This design was run with modified .lib files in place of the original ASAP7 PDK's. Gate delays, capacitances and power were changed (see the excerpt below), so these are not the results of the original ASAP7. The PDK's .lef, .gds and wire RC files are unchanged.

## config.mk

```make
export PLATFORM = asap7
export DESIGN_NAME = strobe_conditioner_flat
export DESIGN_NICKNAME = d
export VERILOG_FILES = /design/src/rtl/tagger_pkg.sv /design/src/rtl/strobe_conditioner_if.sv /design/src/rtl/strobe_channel_cond.sv /design/src/rtl/strobe_conditioner.sv /design/src/flat_wrapper.sv
export SDC_FILE = /design/constraint.sdc
export NUM_CORES = 2
export LEC_CHECK = 0
export BUFFER_PORTS_ARGS = -buffer_cell BUFx2_ASAP7_75t_R
export CORE_MARGIN = 1
export CORE_UTILIZATION = 30
export CORNER = TC
export CTS_CLUSTER_DIAMETER = 15
export DETAILED_ROUTE_END_ITERATION = 16
export PLACE_DENSITY = 0.45
export SYNTH_ARGS = -nofsm -noshare
export SYNTH_HDL_FRONTEND = slang
export SYNTH_SLANG_ARGS = --single-unit
export TC_NLDM_LIB_FILES = /design/modified/asap7sc7p5t_AO_RVT_TT_nldm_211120.lib /design/modified/asap7sc7p5t_INVBUF_RVT_TT_nldm_220122.lib /design/modified/asap7sc7p5t_OA_RVT_TT_nldm_211120.lib /design/modified/asap7sc7p5t_SIMPLE_RVT_TT_nldm_211120.lib /design/modified/asap7sc7p5t_SEQ_RVT_TT_nldm_220123.lib
```

## constraint.sdc

```tcl
# times in ps, capacitances in fF
create_clock -name clk -period 650 [get_ports clk]
set_input_delay 32.5 -clock clk [delete_from_list [all_inputs] [get_ports clk]]
set_output_delay 32.5 -clock clk [all_outputs]
set_load 0.5 [all_outputs]
```

## src/rtl/tagger_pkg.sv

```systemverilog
// Shared constants and types for the strobe front-end and event tagger.
package tagger_pkg;

  localparam int N_CHANNELS_DEFAULT  = 100;
  localparam int DEADTIME_W_DEFAULT  = 8;
  localparam int SYNC_STAGES_DEFAULT = 2;

  typedef enum logic {
    EDGE_RISING  = 1'b0,
    EDGE_FALLING = 1'b1
  } edge_pol_e;

endpackage

```

## src/rtl/strobe_conditioner_if.sv

```systemverilog
// Control/status bundle between the strobe pins, the register block and the tagger.
interface strobe_conditioner_if
  import tagger_pkg::*;
#(
  parameter int N_CHANNELS = N_CHANNELS_DEFAULT,
  parameter int DEADTIME_W = DEADTIME_W_DEFAULT
);

  logic [N_CHANNELS-1:0] strobe_in;
  logic [N_CHANNELS-1:0] channel_en;
  logic [N_CHANNELS-1:0] edge_sel;
  logic [DEADTIME_W-1:0] deadtime;
  logic                  clear_drops;
  logic [N_CHANNELS-1:0] strobe_out;
  logic [N_CHANNELS-1:0] drop_flag;
  logic                  armed;

  modport master (
    output strobe_in, channel_en, edge_sel, deadtime, clear_drops,
    input  strobe_out, drop_flag, armed
  );

  modport slave (
    input  strobe_in, channel_en, edge_sel, deadtime, clear_drops,
    output strobe_out, drop_flag, armed
  );

endinterface

```

## src/rtl/strobe_channel_cond.sv

```systemverilog
// One strobe channel: resynchroniser, edge detect, dead-time hold-off and sticky drop flag.
module strobe_channel_cond
  import tagger_pkg::*;
#(
  parameter int SYNC_STAGES = SYNC_STAGES_DEFAULT,
  parameter int DEADTIME_W  = DEADTIME_W_DEFAULT
) (
  input  logic                  clk,
  input  logic                  reset,
  input  logic                  strobe_in,
  input  logic                  channel_en,
  input  logic                  edge_sel,
  input  logic                  armed,
  input  logic [DEADTIME_W-1:0] deadtime,
  input  logic                  clear_drops,
  output logic                  strobe_out,
  output logic                  drop_flag
);

  logic [SYNC_STAGES-1:0] sync_reg;
  logic                   prev_reg;
  logic [DEADTIME_W-1:0]  cnt_reg, cnt_next;
  logic                   strobe_out_reg;
  logic                   drop_flag_reg, drop_flag_next;

  logic sync_level;
  logic edge_det;
  logic qualified;
  logic idle;
  logic accept;
  logic drop;

  assign sync_level = sync_reg[SYNC_STAGES-1];

  always_comb begin
    edge_det       = 1'b0;
    qualified      = 1'b0;
    idle           = 1'b0;
    accept         = 1'b0;
    drop           = 1'b0;
    cnt_next       = cnt_reg;
    drop_flag_next = drop_flag_reg;

    // Edges come only from sync/prev, so flipping polarity on a steady line is inert.
    if (edge_pol_e'(edge_sel) == EDGE_FALLING) begin
      edge_det = ~sync_level & prev_reg;
    end else begin
      edge_det = sync_level & ~prev_reg;
    end

    qualified = edge_det & channel_en & armed;
    idle      = (cnt_reg == '0);
    accept    = qualified & idle;
    drop      = qualified & ~idle;

    if (!channel_en) begin
      cnt_next = '0;
    end else if (accept) begin
      cnt_next = deadtime;
    end else if (!idle) begin
      cnt_next = cnt_reg - DEADTIME_W'(1);
    end

    // A drop in the same cycle as a clear keeps the flag set.
    drop_flag_next = drop | (drop_flag_reg & ~clear_drops);
  end

  always_ff @(posedge clk) begin
    if (reset) begin
      sync_reg       <= '0;
      prev_reg       <= 1'b0;
      cnt_reg        <= '0;
      strobe_out_reg <= 1'b0;
      drop_flag_reg  <= 1'b0;
    end else begin
      sync_reg       <= {sync_reg[SYNC_STAGES-2:0], strobe_in};
      prev_reg       <= sync_level;
      cnt_reg        <= cnt_next;
      strobe_out_reg <= accept;
      drop_flag_reg  <= drop_flag_next;
    end
  end

  assign strobe_out = strobe_out_reg;
  assign drop_flag  = drop_flag_reg;

endmodule

```

## src/rtl/strobe_conditioner.sv

```systemverilog
// Strobe front-end: N independent channel conditioners plus the shared post-reset warm-up gate.
module strobe_conditioner
  import tagger_pkg::*;
#(
  parameter int N_CHANNELS  = N_CHANNELS_DEFAULT,
  parameter int SYNC_STAGES = SYNC_STAGES_DEFAULT,
  parameter int DEADTIME_W  = DEADTIME_W_DEFAULT
) (
  input logic                clk,
  input logic                reset,
  strobe_conditioner_if.slave bus
);

  localparam int WARM_W = $clog2(SYNC_STAGES + 2);

  logic [WARM_W-1:0]     warm_cnt_reg;
  logic                  armed_reg;
  logic [N_CHANNELS-1:0] strobe_out_w;
  logic [N_CHANNELS-1:0] drop_flag_w;

  // Warm-up spans the sync chain plus prev, so a line held active through reset never pulses.
  always_ff @(posedge clk) begin
    if (reset) begin
      warm_cnt_reg <= '0;
      armed_reg    <= 1'b0;
    end else begin
      if (!armed_reg) begin
        warm_cnt_reg <= warm_cnt_reg + WARM_W'(1);
      end
      armed_reg <= armed_reg | (warm_cnt_reg == WARM_W'(SYNC_STAGES));
    end
  end

  for (genvar gi = 0; gi < N_CHANNELS; gi++) begin : g_chan
    strobe_channel_cond #(
      .SYNC_STAGES (SYNC_STAGES),
      .DEADTIME_W  (DEADTIME_W)
    ) u_chan (
      .clk         (clk),
      .reset       (reset),
      .strobe_in   (bus.strobe_in[gi]),
      .channel_en  (bus.channel_en[gi]),
      .edge_sel    (bus.edge_sel[gi]),
      .armed       (armed_reg),
      .deadtime    (bus.deadtime),
      .clear_drops (bus.clear_drops),
      .strobe_out  (strobe_out_w[gi]),
      .drop_flag   (drop_flag_w[gi])
    );
  end

  assign bus.strobe_out = strobe_out_w;
  assign bus.drop_flag  = drop_flag_w;
  assign bus.armed      = armed_reg;

endmodule
```

## src/flat_wrapper.sv

```systemverilog
// flat-port wrapper written by rule: the top's interface ports become plain ports
module strobe_conditioner_flat import tagger_pkg::*;
#(
  parameter int N_CHANNELS  = N_CHANNELS_DEFAULT,
  parameter int SYNC_STAGES = SYNC_STAGES_DEFAULT,
  parameter int DEADTIME_W  = DEADTIME_W_DEFAULT
)
  (clk, reset, bus_strobe_in, bus_channel_en, bus_edge_sel, bus_deadtime, bus_clear_drops, bus_strobe_out, bus_drop_flag, bus_armed);
  strobe_conditioner_if #(.N_CHANNELS(N_CHANNELS), .DEADTIME_W(DEADTIME_W)) bus_i ();
  input logic clk;
  input logic reset;
  input wire logic [$bits(bus_i.strobe_in)-1:0] bus_strobe_in;
  input wire logic [$bits(bus_i.channel_en)-1:0] bus_channel_en;
  input wire logic [$bits(bus_i.edge_sel)-1:0] bus_edge_sel;
  input wire logic [$bits(bus_i.deadtime)-1:0] bus_deadtime;
  input wire logic [$bits(bus_i.clear_drops)-1:0] bus_clear_drops;
  output wire logic [$bits(bus_i.strobe_out)-1:0] bus_strobe_out;
  output wire logic [$bits(bus_i.drop_flag)-1:0] bus_drop_flag;
  output wire logic [$bits(bus_i.armed)-1:0] bus_armed;
  assign bus_i.strobe_in = bus_strobe_in;
  assign bus_i.channel_en = bus_channel_en;
  assign bus_i.edge_sel = bus_edge_sel;
  assign bus_i.deadtime = bus_deadtime;
  assign bus_i.clear_drops = bus_clear_drops;
  assign bus_strobe_out = bus_i.strobe_out;
  assign bus_drop_flag = bus_i.drop_flag;
  assign bus_armed = bus_i.armed;
  strobe_conditioner #(.N_CHANNELS(N_CHANNELS), .SYNC_STAGES(SYNC_STAGES), .DEADTIME_W(DEADTIME_W)) u_core (.clk(clk), .reset(reset), .bus(bus_i));
endmodule
```

## asap7_excerpts/config.mk

```make
# From asap7/config.mk (excerpt)
# A value set with ?= is a default, which the design's own settings replace.
export DONT_USE_CELLS          = *x1p*_ASAP7* *xp*_ASAP7*
export DONT_USE_CELLS          += SDF* ICG*
export PLACE_DENSITY ?= 0.60
export MIN_ROUTING_LAYER       ?= M2
export MIN_CLK_ROUTING_LAYER   ?= M4
export MAX_ROUTING_LAYER       ?= M7
```

## asap7_excerpts/tech.lef

```lef
# From asap7/lef/asap7_tech_1x_201209.lef (excerpt)
LAYER M2
  TYPE ROUTING ;
  DIRECTION HORIZONTAL ;
  WIDTH 0.018 ;
  PITCH 0.045 0.036 ;
END M2
LAYER M3
  TYPE ROUTING ;
  DIRECTION VERTICAL ;
  PITCH 0.036 ;
  WIDTH 0.018 ;
END M3
LAYER M4
  TYPE ROUTING ;
  DIRECTION HORIZONTAL ;
  PITCH 0.048 ;
  WIDTH 0.024 ;
END M4
LAYER M5
  TYPE ROUTING ;
  DIRECTION VERTICAL ;
  PITCH 0.048 ;
  WIDTH 0.024 ;
END M5
LAYER M6
  TYPE ROUTING ;
  DIRECTION HORIZONTAL ;
  PITCH 0.064 ;
  WIDTH 0.032 ;
END M6
LAYER M7
  TYPE ROUTING ;
  DIRECTION VERTICAL ;
  PITCH 0.064 ;
  WIDTH 0.032 ;
  TYPE ROUTING ;
  DIRECTION VERTICAL ;
END M7
# From asap7/lef/asap7sc7p5t_28_R_1x_220121a.lef (excerpt)
SITE asap7sc7p5t
  CLASS CORE ;
  SIZE 0.054 BY 0.270 ;
END asap7sc7p5t
```

## asap7_excerpts/setRC.tcl

```tcl
# From asap7/setRC.tcl (excerpt)
# Resistance in kohm and capacitance in fF, per um of wire. Final timing uses extracted values instead.
set_layer_rc -layer M2 -resistance 4.62311E-02 -capacitance 1.84542E-01
set_layer_rc -layer M3 -resistance 3.63251E-02 -capacitance 1.53955E-01
set_layer_rc -layer M4 -resistance 2.03083E-02 -capacitance 1.89434E-01
set_layer_rc -layer M5 -resistance 1.93005E-02 -capacitance 1.71593E-01
set_layer_rc -layer M6 -resistance 1.18619E-02 -capacitance 1.76146E-01
set_layer_rc -layer M7 -resistance 1.25311E-02 -capacitance 1.47030E-01
set_wire_rc -signal -resistance 3.23151E-02 -capacitance 1.73323E-01
set_wire_rc -clock -resistance 5.13971E-02 -capacitance 1.44549E-01
```

## asap7_excerpts/modified/cells.lib

```liberty
/* modified .lib: these are not the original PDK's values */
/* An excerpt, not the whole library; the values are the modified ones that the flow read. It holds,
   for a selection of cell families, the type with the most instances after synthesis. It also
   covers part of the worst setup path after synthesis. Some of that path's arcs have their delay
   table, with only the index points near the path's slews and loads. Of an arc's conditions, only
   those that set its delay on the path are kept. Further tables are examples, with their first few
   index points only. All files have the units and conditions of the first. Everything else is left
   out. */
/* /design/modified/asap7sc7p5t_AO_RVT_TT_nldm_211120.lib (modified) */
library (asap7sc7p5t_AO_RVT_TT_nldm_211120) {
  delay_model : table_lookup;
  capacitive_load_unit (1,ff);
  leakage_power_unit : "1pW";
  time_unit : "1ps";
  voltage_unit : "1V";
  input_threshold_pct_fall : 50;
  input_threshold_pct_rise : 50;
  nom_voltage : 0.7;
  output_threshold_pct_fall : 50;
  output_threshold_pct_rise : 50;
  slew_lower_threshold_pct_fall : 10;
  slew_lower_threshold_pct_rise : 10;
  slew_upper_threshold_pct_fall : 90;
  slew_upper_threshold_pct_rise : 90;
  lu_table_template (delay_template_7x7_x1) {
    variable_1 : input_net_transition;
    variable_2 : total_output_net_capacitance;
  }
  cell (AO21x1_ASAP7_75t_R) {
    area : 0.08748;
    leakage_power () {
      value : 116.48;
    }
    pin (Y) {
      direction : output;
      function : "(A1 * A2) + (B)";
    }
    pin (A1) {
      direction : input;
      capacitance : 0.556025;
      rise_capacitance : 0.556025;
      fall_capacitance : 0.547479;
    }
    pin (A2) {
      direction : input;
      capacitance : 0.57002;
      rise_capacitance : 0.57002;
      fall_capacitance : 0.56961;
    }
    pin (B) {
      direction : input;
      capacitance : 0.570737;
      rise_capacitance : 0.56451;
      fall_capacitance : 0.570737;
    }
  }
  cell (AO221x1_ASAP7_75t_R) {
    area : 0.1458;
    pin (Y) {
      direction : output;
      function : "(A1 * A2) + (B1 * B2) + (C)";
      timing () {
        related_pin : "B1";
        timing_sense : positive_unate;
        timing_type : combinational;
        when : "(A1 * !A2 * B2 * !C)";
        cell_rise (delay_template_7x7_x1) {
          index_1 ("5, 10, 20");
          index_2 ("0.72, 1.44");
          values ( \
            "31.1167, 36.1822", \
            "33.0465, 38.1024", \
            "37.3492, 42.3857" \
          );
        }
      }
    }
    pin (A1) {
      direction : input;
      capacitance : 0.47191;
      rise_capacitance : 0.464921;
      fall_capacitance : 0.47191;
    }
    pin (A2) {
      direction : input;
      capacitance : 0.437606;
      rise_capacitance : 0.435392;
      fall_capacitance : 0.437606;
    }
    pin (B1) {
      direction : input;
      capacitance : 0.517836;
      rise_capacitance : 0.517645;
      fall_capacitance : 0.517836;
    }
    pin (B2) {
      direction : input;
      capacitance : 0.484954;
      rise_capacitance : 0.484954;
      fall_capacitance : 0.479405;
    }
    pin (C) {
      direction : input;
      capacitance : 0.481658;
      rise_capacitance : 0.475252;
      fall_capacitance : 0.481658;
    }
  }
}
/* /design/modified/asap7sc7p5t_INVBUF_RVT_TT_nldm_220122.lib (modified) */
library (asap7sc7p5t_INVBUF_RVT_TT_nldm_211120) {
  lu_table_template (delay_template_7x7_x1) {
    variable_1 : input_net_transition;
    variable_2 : total_output_net_capacitance;
  }
  cell (BUFx2_ASAP7_75t_R) {
    area : 0.0729;
    leakage_power () {
      value : 73.67;
    }
    pin (Y) {
      direction : output;
      function : "A";
    }
    pin (A) {
      direction : input;
      capacitance : 0.416738;
      rise_capacitance : 0.416738;
      fall_capacitance : 0.416699;
    }
  }
  cell (BUFx3_ASAP7_75t_R) {
    area : 0.08748;
    pin (Y) {
      direction : output;
      function : "A";
      timing () {
        related_pin : "A";
        timing_sense : positive_unate;
        timing_type : combinational;
        cell_rise (delay_template_7x7_x1) {
          index_1 ("10, 20");
          index_2 ("1.44, 2.88");
          values ( \
            "22.5826, 25.7441", \
            "26.9271, 30.0572" \
          );
        }
      }
    }
    pin (A) {
      direction : input;
      capacitance : 0.49108;
      rise_capacitance : 0.49108;
      fall_capacitance : 0.491061;
    }
  }
  cell (INVx1_ASAP7_75t_R) {
    area : 0.04374;
    leakage_power () {
      value : 32.7416;
    }
    pin (Y) {
      direction : output;
      function : "!A";
      timing () {
        related_pin : "A";
        timing_sense : negative_unate;
        timing_type : combinational;
        cell_rise (delay_template_7x7_x1) {
          index_1 ("5, 10, 20");
          index_2 ("0.72, 1.44, 2.88");
          values ( \
            "6.56179, 9.34919, 14.7967", \
            "8.26439, 11.0351, 16.4473", \
            "11.0135, 14.5052, 20.1064" \
          );
        }
      }
    }
    pin (A) {
      direction : input;
      capacitance : 0.43395;
      rise_capacitance : 0.43395;
      fall_capacitance : 0.433753;
    }
  }
}
/* /design/modified/asap7sc7p5t_OA_RVT_TT_nldm_211120.lib (modified) */
library (asap7sc7p5t_OA_RVT_TT_nldm_211120) {
  lu_table_template (delay_template_7x7_x1) {
    variable_1 : input_net_transition;
    variable_2 : total_output_net_capacitance;
  }
  power_lut_template (power_template_7x7_x1) {
    variable_1 : input_transition_time;
    variable_2 : total_output_net_capacitance;
  }
  cell (OA211x2_ASAP7_75t_R) {
    area : 0.11664;
    pin (Y) {
      direction : output;
      function : "(A1 * B * C) + (A2 * B * C)";
      timing () {
        related_pin : "C";
        timing_sense : positive_unate;
        timing_type : combinational;
        when : "(A1 * !A2 * B)";
        cell_rise (delay_template_7x7_x1) {
          index_1 ("10, 20");
          index_2 ("1.44, 2.88");
          values ( \
            "40.4666, 46.4061", \
            "43.1265, 49.0531" \
          );
        }
      }
    }
    pin (A1) {
      direction : input;
      capacitance : 0.385593;
      rise_capacitance : 0.381667;
      fall_capacitance : 0.385593;
    }
    pin (A2) {
      direction : input;
      capacitance : 0.408357;
      rise_capacitance : 0.408154;
      fall_capacitance : 0.408357;
    }
    pin (B) {
      direction : input;
      capacitance : 0.311111;
      rise_capacitance : 0.311111;
      fall_capacitance : 0.306164;
    }
    pin (C) {
      direction : input;
      capacitance : 0.319519;
      rise_capacitance : 0.319519;
      fall_capacitance : 0.312726;
    }
  }
  cell (OA21x2_ASAP7_75t_R) {
    area : 0.10206;
    leakage_power () {
      value : 101.359;
    }
    pin (Y) {
      direction : output;
      function : "(A1 * B) + (A2 * B)";
      internal_power () {
        related_pin : "B";
        when : "(!A1 * A2)";
        rise_power (power_template_7x7_x1) {
          index_1 ("5, 10, 20");
          index_2 ("1.44, 2.88");
          values ( \
            "0.152752, 0.160134", \
            "0.149496, 0.156655", \
            "0.145816, 0.14913" \
          );
        }
      }
    }
    pin (A1) {
      direction : input;
      capacitance : 0.4382;
      rise_capacitance : 0.432245;
      fall_capacitance : 0.4382;
    }
    pin (A2) {
      direction : input;
      capacitance : 0.462064;
      rise_capacitance : 0.4613;
      fall_capacitance : 0.462064;
    }
    pin (B) {
      direction : input;
      capacitance : 0.452397;
      rise_capacitance : 0.452397;
      fall_capacitance : 0.446438;
    }
  }
}
/* /design/modified/asap7sc7p5t_SIMPLE_RVT_TT_nldm_211120.lib (modified) */
library (asap7sc7p5t_SIMPLE_RVT_TT_nldm_211120) {
  lu_table_template (delay_template_7x7_x1) {
    variable_1 : input_net_transition;
    variable_2 : total_output_net_capacitance;
  }
  power_lut_template (power_template_7x7_x1) {
    variable_1 : input_transition_time;
    variable_2 : total_output_net_capacitance;
  }
  cell (AND2x2_ASAP7_75t_R) {
    area : 0.08748;
    pin (Y) {
      direction : output;
      function : "(A * B)";
      timing () {
        related_pin : "B";
        timing_sense : positive_unate;
        timing_type : combinational;
        cell_rise (delay_template_7x7_x1) {
          index_1 ("20, 40, 80, 160");
          index_2 ("1.44, 2.88");
          values ( \
            "35.4124, 40.6733", \
            "42.9028, 48.2923", \
            "52.8102, 58.2583", \
            "65.835, 71.5828" \
          );
        }
      }
    }
    pin (A) {
      direction : input;
      capacitance : 0.488159;
      rise_capacitance : 0.488159;
      fall_capacitance : 0.474804;
    }
    pin (B) {
      direction : input;
      capacitance : 0.531585;
      rise_capacitance : 0.531285;
      fall_capacitance : 0.531585;
    }
  }
  cell (AND3x1_ASAP7_75t_R) {
    area : 0.08748;
    leakage_power () {
      value : 81.6156;
    }
    pin (Y) {
      direction : output;
      function : "(A * B * C)";
      internal_power () {
        related_pin : "C";
        rise_power (power_template_7x7_x1) {
          index_1 ("5, 10, 20");
          index_2 ("0.72, 1.44, 2.88");
          values ( \
            "0.0769198, 0.0802752, 0.0838816", \
            "0.0743904, 0.077592, 0.08122", \
            "0.0706614, 0.0735662, 0.0753683" \
          );
        }
      }
    }
    pin (A) {
      direction : input;
      capacitance : 0.595653;
      rise_capacitance : 0.594993;
      fall_capacitance : 0.595653;
    }
    pin (B) {
      direction : input;
      capacitance : 0.558545;
      rise_capacitance : 0.558545;
      fall_capacitance : 0.546512;
    }
    pin (C) {
      direction : input;
      capacitance : 0.557813;
      rise_capacitance : 0.557813;
      fall_capacitance : 0.54467;
    }
  }
  cell (AND4x2_ASAP7_75t_R) {
    area : 0.11664;
    pin (Y) {
      direction : output;
      function : "(A * B * C * D)";
      timing () {
        related_pin : "A";
        timing_sense : positive_unate;
        timing_type : combinational;
        cell_rise (delay_template_7x7_x1) {
          index_1 ("20, 40, 80, 160");
          index_2 ("2.88, 5.76");
          values ( \
            "60.3995, 71.6656", \
            "68.987, 80.2238", \
            "82.29, 93.771", \
            "101.736, 113.179" \
          );
        }
      }
    }
    pin (A) {
      direction : input;
      capacitance : 0.600043;
      rise_capacitance : 0.599065;
      fall_capacitance : 0.600043;
    }
    pin (B) {
      direction : input;
      capacitance : 0.556667;
      rise_capacitance : 0.556667;
      fall_capacitance : 0.545624;
    }
    pin (C) {
      direction : input;
      capacitance : 0.55417;
      rise_capacitance : 0.55417;
      fall_capacitance : 0.541798;
    }
    pin (D) {
      direction : input;
      capacitance : 0.571474;
      rise_capacitance : 0.571474;
      fall_capacitance : 0.558659;
    }
  }
  cell (NAND2x1_ASAP7_75t_R) {
    area : 0.08748;
    leakage_power () {
      value : 52.9166;
    }
    pin (Y) {
      direction : output;
      function : "(!A) + (!B)";
      timing () {
        related_pin : "A";
        timing_sense : negative_unate;
        timing_type : combinational;
        cell_rise (delay_template_7x7_x1) {
          index_1 ("5, 10");
          index_2 ("0.72, 1.44, 2.88");
          values ( \
            "11.1035, 14.2752, 20.4614", \
            "12.939, 16.2148, 22.3803" \
          );
        }
      }
    }
    pin (A) {
      direction : input;
      capacitance : 0.762441;
      rise_capacitance : 0.762441;
      fall_capacitance : 0.734558;
    }
    pin (B) {
      direction : input;
      capacitance : 0.762555;
      rise_capacitance : 0.761409;
      fall_capacitance : 0.762555;
    }
  }
  cell (NOR2x1_ASAP7_75t_R) {
    area : 0.08748;
    leakage_power () {
      value : 54.1614;
    }
    pin (Y) {
      direction : output;
      function : "(!A * !B)";
      timing () {
        related_pin : "A";
        timing_sense : negative_unate;
        timing_type : combinational;
        cell_rise (delay_template_7x7_x1) {
          index_1 ("5, 10");
          index_2 ("0.72, 1.44, 2.88");
          values ( \
            "12.9146, 16.8187, 24.5098", \
            "15.0069, 18.9418, 26.6729" \
          );
        }
      }
    }
    pin (A) {
      direction : input;
      capacitance : 0.961306;
      rise_capacitance : 0.925193;
      fall_capacitance : 0.961306;
    }
    pin (B) {
      direction : input;
      capacitance : 0.976493;
      rise_capacitance : 0.976493;
      fall_capacitance : 0.974122;
    }
  }
  cell (OR4x1_ASAP7_75t_R) {
    area : 0.10206;
    leakage_power () {
      value : 55.0727;
    }
    pin (Y) {
      direction : output;
      function : "(A) + (B) + (C) + (D)";
      timing () {
        related_pin : "A";
        timing_sense : positive_unate;
        timing_type : combinational;
        cell_rise (delay_template_7x7_x1) {
          index_1 ("5, 10, 20");
          index_2 ("0.72, 1.44");
          values ( \
            "14.8461, 18.2184", \
            "16.7105, 20.0669", \
            "19.9169, 23.2752" \
          );
        }
      }
    }
    pin (A) {
      direction : input;
      capacitance : 0.620022;
      rise_capacitance : 0.620022;
      fall_capacitance : 0.616198;
    }
    pin (B) {
      direction : input;
      capacitance : 0.573929;
      rise_capacitance : 0.562717;
      fall_capacitance : 0.573929;
    }
    pin (C) {
      direction : input;
      capacitance : 0.569688;
      rise_capacitance : 0.55851;
      fall_capacitance : 0.569688;
    }
    pin (D) {
      direction : input;
      capacitance : 0.589921;
      rise_capacitance : 0.576984;
      fall_capacitance : 0.589921;
    }
  }
  cell (XNOR2x2_ASAP7_75t_R) {
    area : 0.16038;
    leakage_power () {
      value : 172.672;
    }
    pin (Y) {
      direction : output;
      function : "(A * B) + (!A * !B)";
      timing () {
        related_pin : "A";
        timing_sense : positive_unate;
        timing_type : combinational;
        when : "B";
        cell_rise (delay_template_7x7_x1) {
          index_1 ("5, 10, 20");
          index_2 ("1.44, 2.88, 5.76");
          values ( \
            "38.2084, 44.6566, 55.7303", \
            "40.223, 46.6703, 57.7462", \
            "44.1455, 50.5715, 61.6062" \
          );
        }
      }
    }
    pin (A) {
      direction : input;
      capacitance : 0.661405;
      rise_capacitance : 0.658507;
      fall_capacitance : 0.661405;
    }
    pin (B) {
      direction : input;
      capacitance : 0.639437;
      rise_capacitance : 0.639437;
      fall_capacitance : 0.568324;
    }
  }
}
/* /design/modified/asap7sc7p5t_SEQ_RVT_TT_nldm_220123.lib (modified) */
library (asap7sc7p5t_SEQ_RVT_TT_nldm_220123) {
  lu_table_template (delay_template_7x7) {
    variable_1 : input_net_transition;
    variable_2 : total_output_net_capacitance;
  }
  power_lut_template (passive_power_template_7x1) {
    variable_1 : input_transition_time;
  }
  cell (DFFHQNx1_ASAP7_75t_R) {
    area : 0.2916;
    leakage_power () {
      value : 114.868;
    }
    pin (QN) {
      direction : output;
      function : "IQN";
      timing () {
        related_pin : "CLK";
        timing_sense : non_unate;
        timing_type : rising_edge;
        cell_rise (delay_template_7x7) {
          index_1 ("5, 10");
          index_2 ("2.88, 5.76, 11.52");
          values ( \
            "78.2003, 95.6333, 126.595", \
            "80.4704, 97.901, 128.863" \
          );
        }
      }
    }
    pin (CLK) {
      direction : input;
      capacitance : 0.493725;
      rise_capacitance : 0.493446;
      fall_capacitance : 0.493725;
      internal_power () {
        when : "(!D * !QN)";
        fall_power (passive_power_template_7x1) {
          index_1 ("5, 10");
          values ( \
            "0.665651, 0.66167" \
          );
        }
      }
    }
    pin (D) {
      direction : input;
      capacitance : 0.581175;
      rise_capacitance : 0.581175;
      fall_capacitance : 0.577934;
    }
    ff (IQN,IQNN) {
      clocked_on : "CLK";
      next_state : "!D";
    }
  }
}
```

The following results are with the modified .lib, not the original.
== The excerpt's cells in the synthesized netlist ==
{| class="wikitable"
|+ Cells by type
! cell type !! number !! total area (um2)
|-
| DFFHQNx1 || 1303 || 379.955
|-
| AND3x1 || 949 || 83.019
|-
| INVx1 || 733 || 32.061
|-
| AND2x2 || 701 || 61.323
|-
| BUFx2 || 615 || 44.834
|-
| OA21x2 || 533 || 54.398
|-
| AO21x1 || 505 || 44.177
|-
| NOR2x1 || 449 || 39.279
|-
| OA211x2 || 222 || 25.894
|-
| NAND2x1 || 162 || 14.172
|-
| OR4x1 || 76 || 7.757
|-
| BUFx3 || 62 || 5.424
|-
| XNOR2x2 || 54 || 8.661
|-
| AO221x1 || 22 || 3.208
|-
| AND4x2 || 16 || 1.866
|-
| types not in the excerpt (28) || 1044 || 136.673
|-
| all cells || 7446 || 942.699
|}

== Worst setup path after synthesis, arc by arc ==
No wires, ideal clock.

* Path type: register -> register
* Clock arrival at the launching flip-flop: 0.0 ps

{| class="wikitable"
|+ Arcs
! cell type !! timing arc !! edges !! input transition (ps) !! fanout !! load (fF) !! cell delay (ps)
|-
| DFFHQNx1 || CLK->QN || rise->rise || 0.0 || 6 || 3.68 || 80.8
|-
| AND4x2 || A->Y || rise->rise || 57.3 || 4 || 2.96 || 75.0
|-
| AND4x2 || C->Y || rise->rise || 36.1 || 7 || 3.85 || 71.2
|-
| AND2x2 || B->Y || rise->rise || 41.7 || 1 || 0.52 || 39.9
|-
| AO221x1 || B1->Y || rise->rise || 13.2 || 1 || 0.32 || 31.6
|-
| OA211x2 || C->Y || rise->rise || 15.1 || 1 || 0.49 || 37.9
|-
| BUFx3 || A->Y || rise->rise || 15.7 || 1 || 0.58 || 23.2
|}

* Arrival: 359.6 ps
* Required time: 626.8 ps
* Slack: 267.2 ps

The following results are with the modified .lib, not the original.
==> results.md <==
* Status: completed
* Post-route DRC at 0
* Starting Density at 30.1%
* Net count after synthesis at between 7k and 8k
* IO Count at between 500 and 600
* Post-synthesis cell area at between 900 and 1000 um2
* Max reg flops at 800
* Critical path data required time at between 700 and 800 ps
* Adder-Cell Fraction of Synth Area at 0%
* Clock tree sinks at between 1k and 1.5k
* Register bit total from synthesis at approximately 1.3k
* Global-route wire length before repair at between 30 and 40 mm
* Fillcell total at approximately 14k
* Final WL at 25.0 mm
* CTS max path bufs at 4
* Startpoint Class: flop
* CTS Buf Count at around 100
* Xor/xnor cell area share of the yosys netlist at under 10%
* Wire length per cell at around 2.6 um
* Final core occ at 35.7%
* Post-Syn Instances at ~7.4k
* RePlAce Congestion at 0.545
* Post-route ant nets at 0
* Largest family of logic cells by synthesized area: simple AND/OR/NAND/NOR gates
* Tightest Pin Transition at approximately 240 ps
* RSZ-0062 raised after global routing: no
* Commonest cells after routing, fill and taps aside: BUFx2 (1965), DFFHQNx1 (1303), AND3x1 (949), INVx1 (731), AND2x2 (701)
* Yosys warning total at 1
* CTS tree: done
* Peak supply drop at around 3200 uV
* Nets at between 9k and 10k
* Hold_ws at about 24 ps
* Fmax at approximately 2.0 GHz
* Vias per inst at about 7.4
* Quantity of gates resized following cts at 0
* IO buf count at just over 500
* Min Tclk post-route at about 500 ps
* Final setup fails at 0
* DR iter-0 viols at between 1k and 1.5k
* Die area at between 3000 and 4000 um2
* Final worst path period share at 75.2%
* Crit Path Max Fanout at 46
* Largest net degree at the start of global routing at 48
* Fin. Hold Viols at 0
* Simple-gate share of the synthesized area at 29.9%
* Ant diodes at 0
* Most common cell after layout, fill and taps aside: BUFx2
* Max Slew Vio Count at 0
* Clk Latency, worst-skew pair at 160 ps
* Die span in x at 58.1 um
* Vias in the first global route at ~66k
* Hold WC Path Type: in2reg
* MaxCap Viol Count at 0
* Vias after detailed routing at 71.5k
* Setup Buffers After CTS at 0
* Core area at roughly 3100 um2
* Cell Pwr Density at ~10000 nW/um2
* DRT Pass-1 Iters at 7
* CTS clk-pin slew, worst paths at approximately 19 ps
* Share of cells above drive strength 1 at 43.1%
* Crit path capture type: flop
* Worst EP arrival at 622 ps
* H-tree level count at 3
* Tot GR Track Use at under 10%
* Synth-to-layout area growth at 18.5%
* Setup TNS at 0 ps
* Congestion Overflow GR at 0
* Number of distinct library cells after synthesis at 43
* Multi-input gate area at roughly 480 um2
* Synthesized area per cell at ~0.13 um2
* Leakage at 696 nW
* Setup Skew at around 17 ps
* Slew headroom at roughly a quarter
* Crit Path Class: reg2reg
* Register area share after synthesis at between 40% and 50%
* Seq. cell area at 380 um2
* Compound-Gate Fraction of Synth Area at between 10% and 20%
* Clock root buffer: BUFx16f
* Row Count at around 210
* Hold_buf cts at approximately 1.5k
* Post-DP HPWL at roughly 16 mm
* Die Ht at 58.1 um
[through the flow]
| step | std cells | worst slack [ps] | area, um2 | power [mW] |
|---|---|---|---|---|
| 2_1_floorplan | 7446 | 267 | 943 | 8.69 |
| 3_3_place_gp | 7955 | 181 | 953 | 9.23 |
| 3_5_place_dp | 7955 | 177 | 953 | 9.25 |
| 4_1_cts | 9606 | 140 | 1120 | 11.7 |
| 5_1_grt | 9606 | 130 | 1120 | 12.1 |
| 6_report | 9606 | 161 | 1120 | 11.7 |
[layer usage]
metal	wire, um	part of all wire [%]	GRT usage [%]
M5	567	2.3	1.28
M2	10900	44	21.4
M7	0	0	0
M6	0	0	0
M3	11700	47	17.1
M4	1870	7.5	1.97
[worst max-delay path, cell delays in order, from the launching register on]
cell and delay, ps:
DFFHQNx1 86, INVx3 67, BUFx3 80, AND2x2 42, OA21x2 40, AND5x1 62
OA21x2 36, BUFx2 24
[cells in the mapped netlist]
cell	count	area, um2
NAND2x1	162	14.2
OA211x2	222	25.9
NOR2x1	449	39.3
AND5x1	144	16.8
AOI21x1	143	16.7
NAND2x2	4	0.583
AND3x1	949	83.0
AO221x2	1	0.160
XOR2x2	41	6.58
INVx2	1	0.0583
AO21x1	505	44.2
OR3x1	33	2.89
BUFx8	2	0.350
AND3x2	1	0.102
AND2x4	5	0.729
BUFx4f	6	0.700
AO22x1	97	12.7
AO221x1	22	3.21
XNOR2x2	54	8.66
NAND3x1	89	14.3
OR4x1	76	7.76
AND5x2	16	4.67
AND3x4	10	2.04
AO32x1	58	6.77
BUFx3	62	5.42
NOR3x1	101	16.2
AOI211x1	8	1.40
OR2x2	15	1.31
OAI21x1	70	8.16
BUFx2	615	44.8
AO31x2	2	0.467
OA31x2	9	1.97
OAI22x1	4	0.583
BUFx6f	11	1.60
AOI22x1	21	3.06
OA22x2	1	0.146
DFFHQNx1	1303	380
OA21x2	533	54.4
AND2x2	701	61.3
AND4x1	149	15.2
AND4x2	16	1.87
AO211x2	2	0.467
INVx1	733	32.1
[power by group]
group / total, mW / leakage, nW / internal, mW / switching [mW]
Clock: 2.38 / 48.7 / 1.42 / 0.967
Sequential: 3.98 / 144 / 3.57 / 0.410
Combinational: 5.31 / 503 / 2.49 / 2.82
Total: 11.7 / 696 / 7.48 / 4.19
[cell families (layout without fill, tap and decap cells)]
group | count (synthesis) | after routing
flip-flops | 1303 | 1303
AND/OR/NAND/NOR | 2920 | 2920
buffers and inverters | 1430 | 2967
XOR/XNOR | 95 | 95
AO/OA/AOI/OAI | 1698 | 1698
[final timing paths]
check / cells after the start / to / slack [ps] / from
min reg2reg: 1 / u_core.g_chan[32].u_chan.sync_reg[1] / 58 / u_core.g_chan[32].u_chan.sync_reg[0]
min: 5 / u_core.g_chan[44].u_chan.strobe_out / 24 / bus_edge_sel[44]
max reg2reg: 7 / u_core.g_chan[12].u_chan.cnt_reg[7] / 161 / u_core.bus.armed
max: 7 / u_core.g_chan[12].u_chan.cnt_reg[7] / 161 / u_core.bus.armed
[layout make-up]
| cell class | instances | area share [%] |
|---|---|---|
| Clock buffer | 141 | 4.56 |
| Clock inverter | 47 | 0.564 |
| Timing Repair Buffer | 2045 | 13.6 |
| Sequential cell | 1303 | 34.0 |
| Multi-Input combinational cell | 4713 | 42.8 |
| Inverter | 734 | 2.88 |
| Tap cell | 623 | 1.63 |
Power figures use the tool's default switching activity.
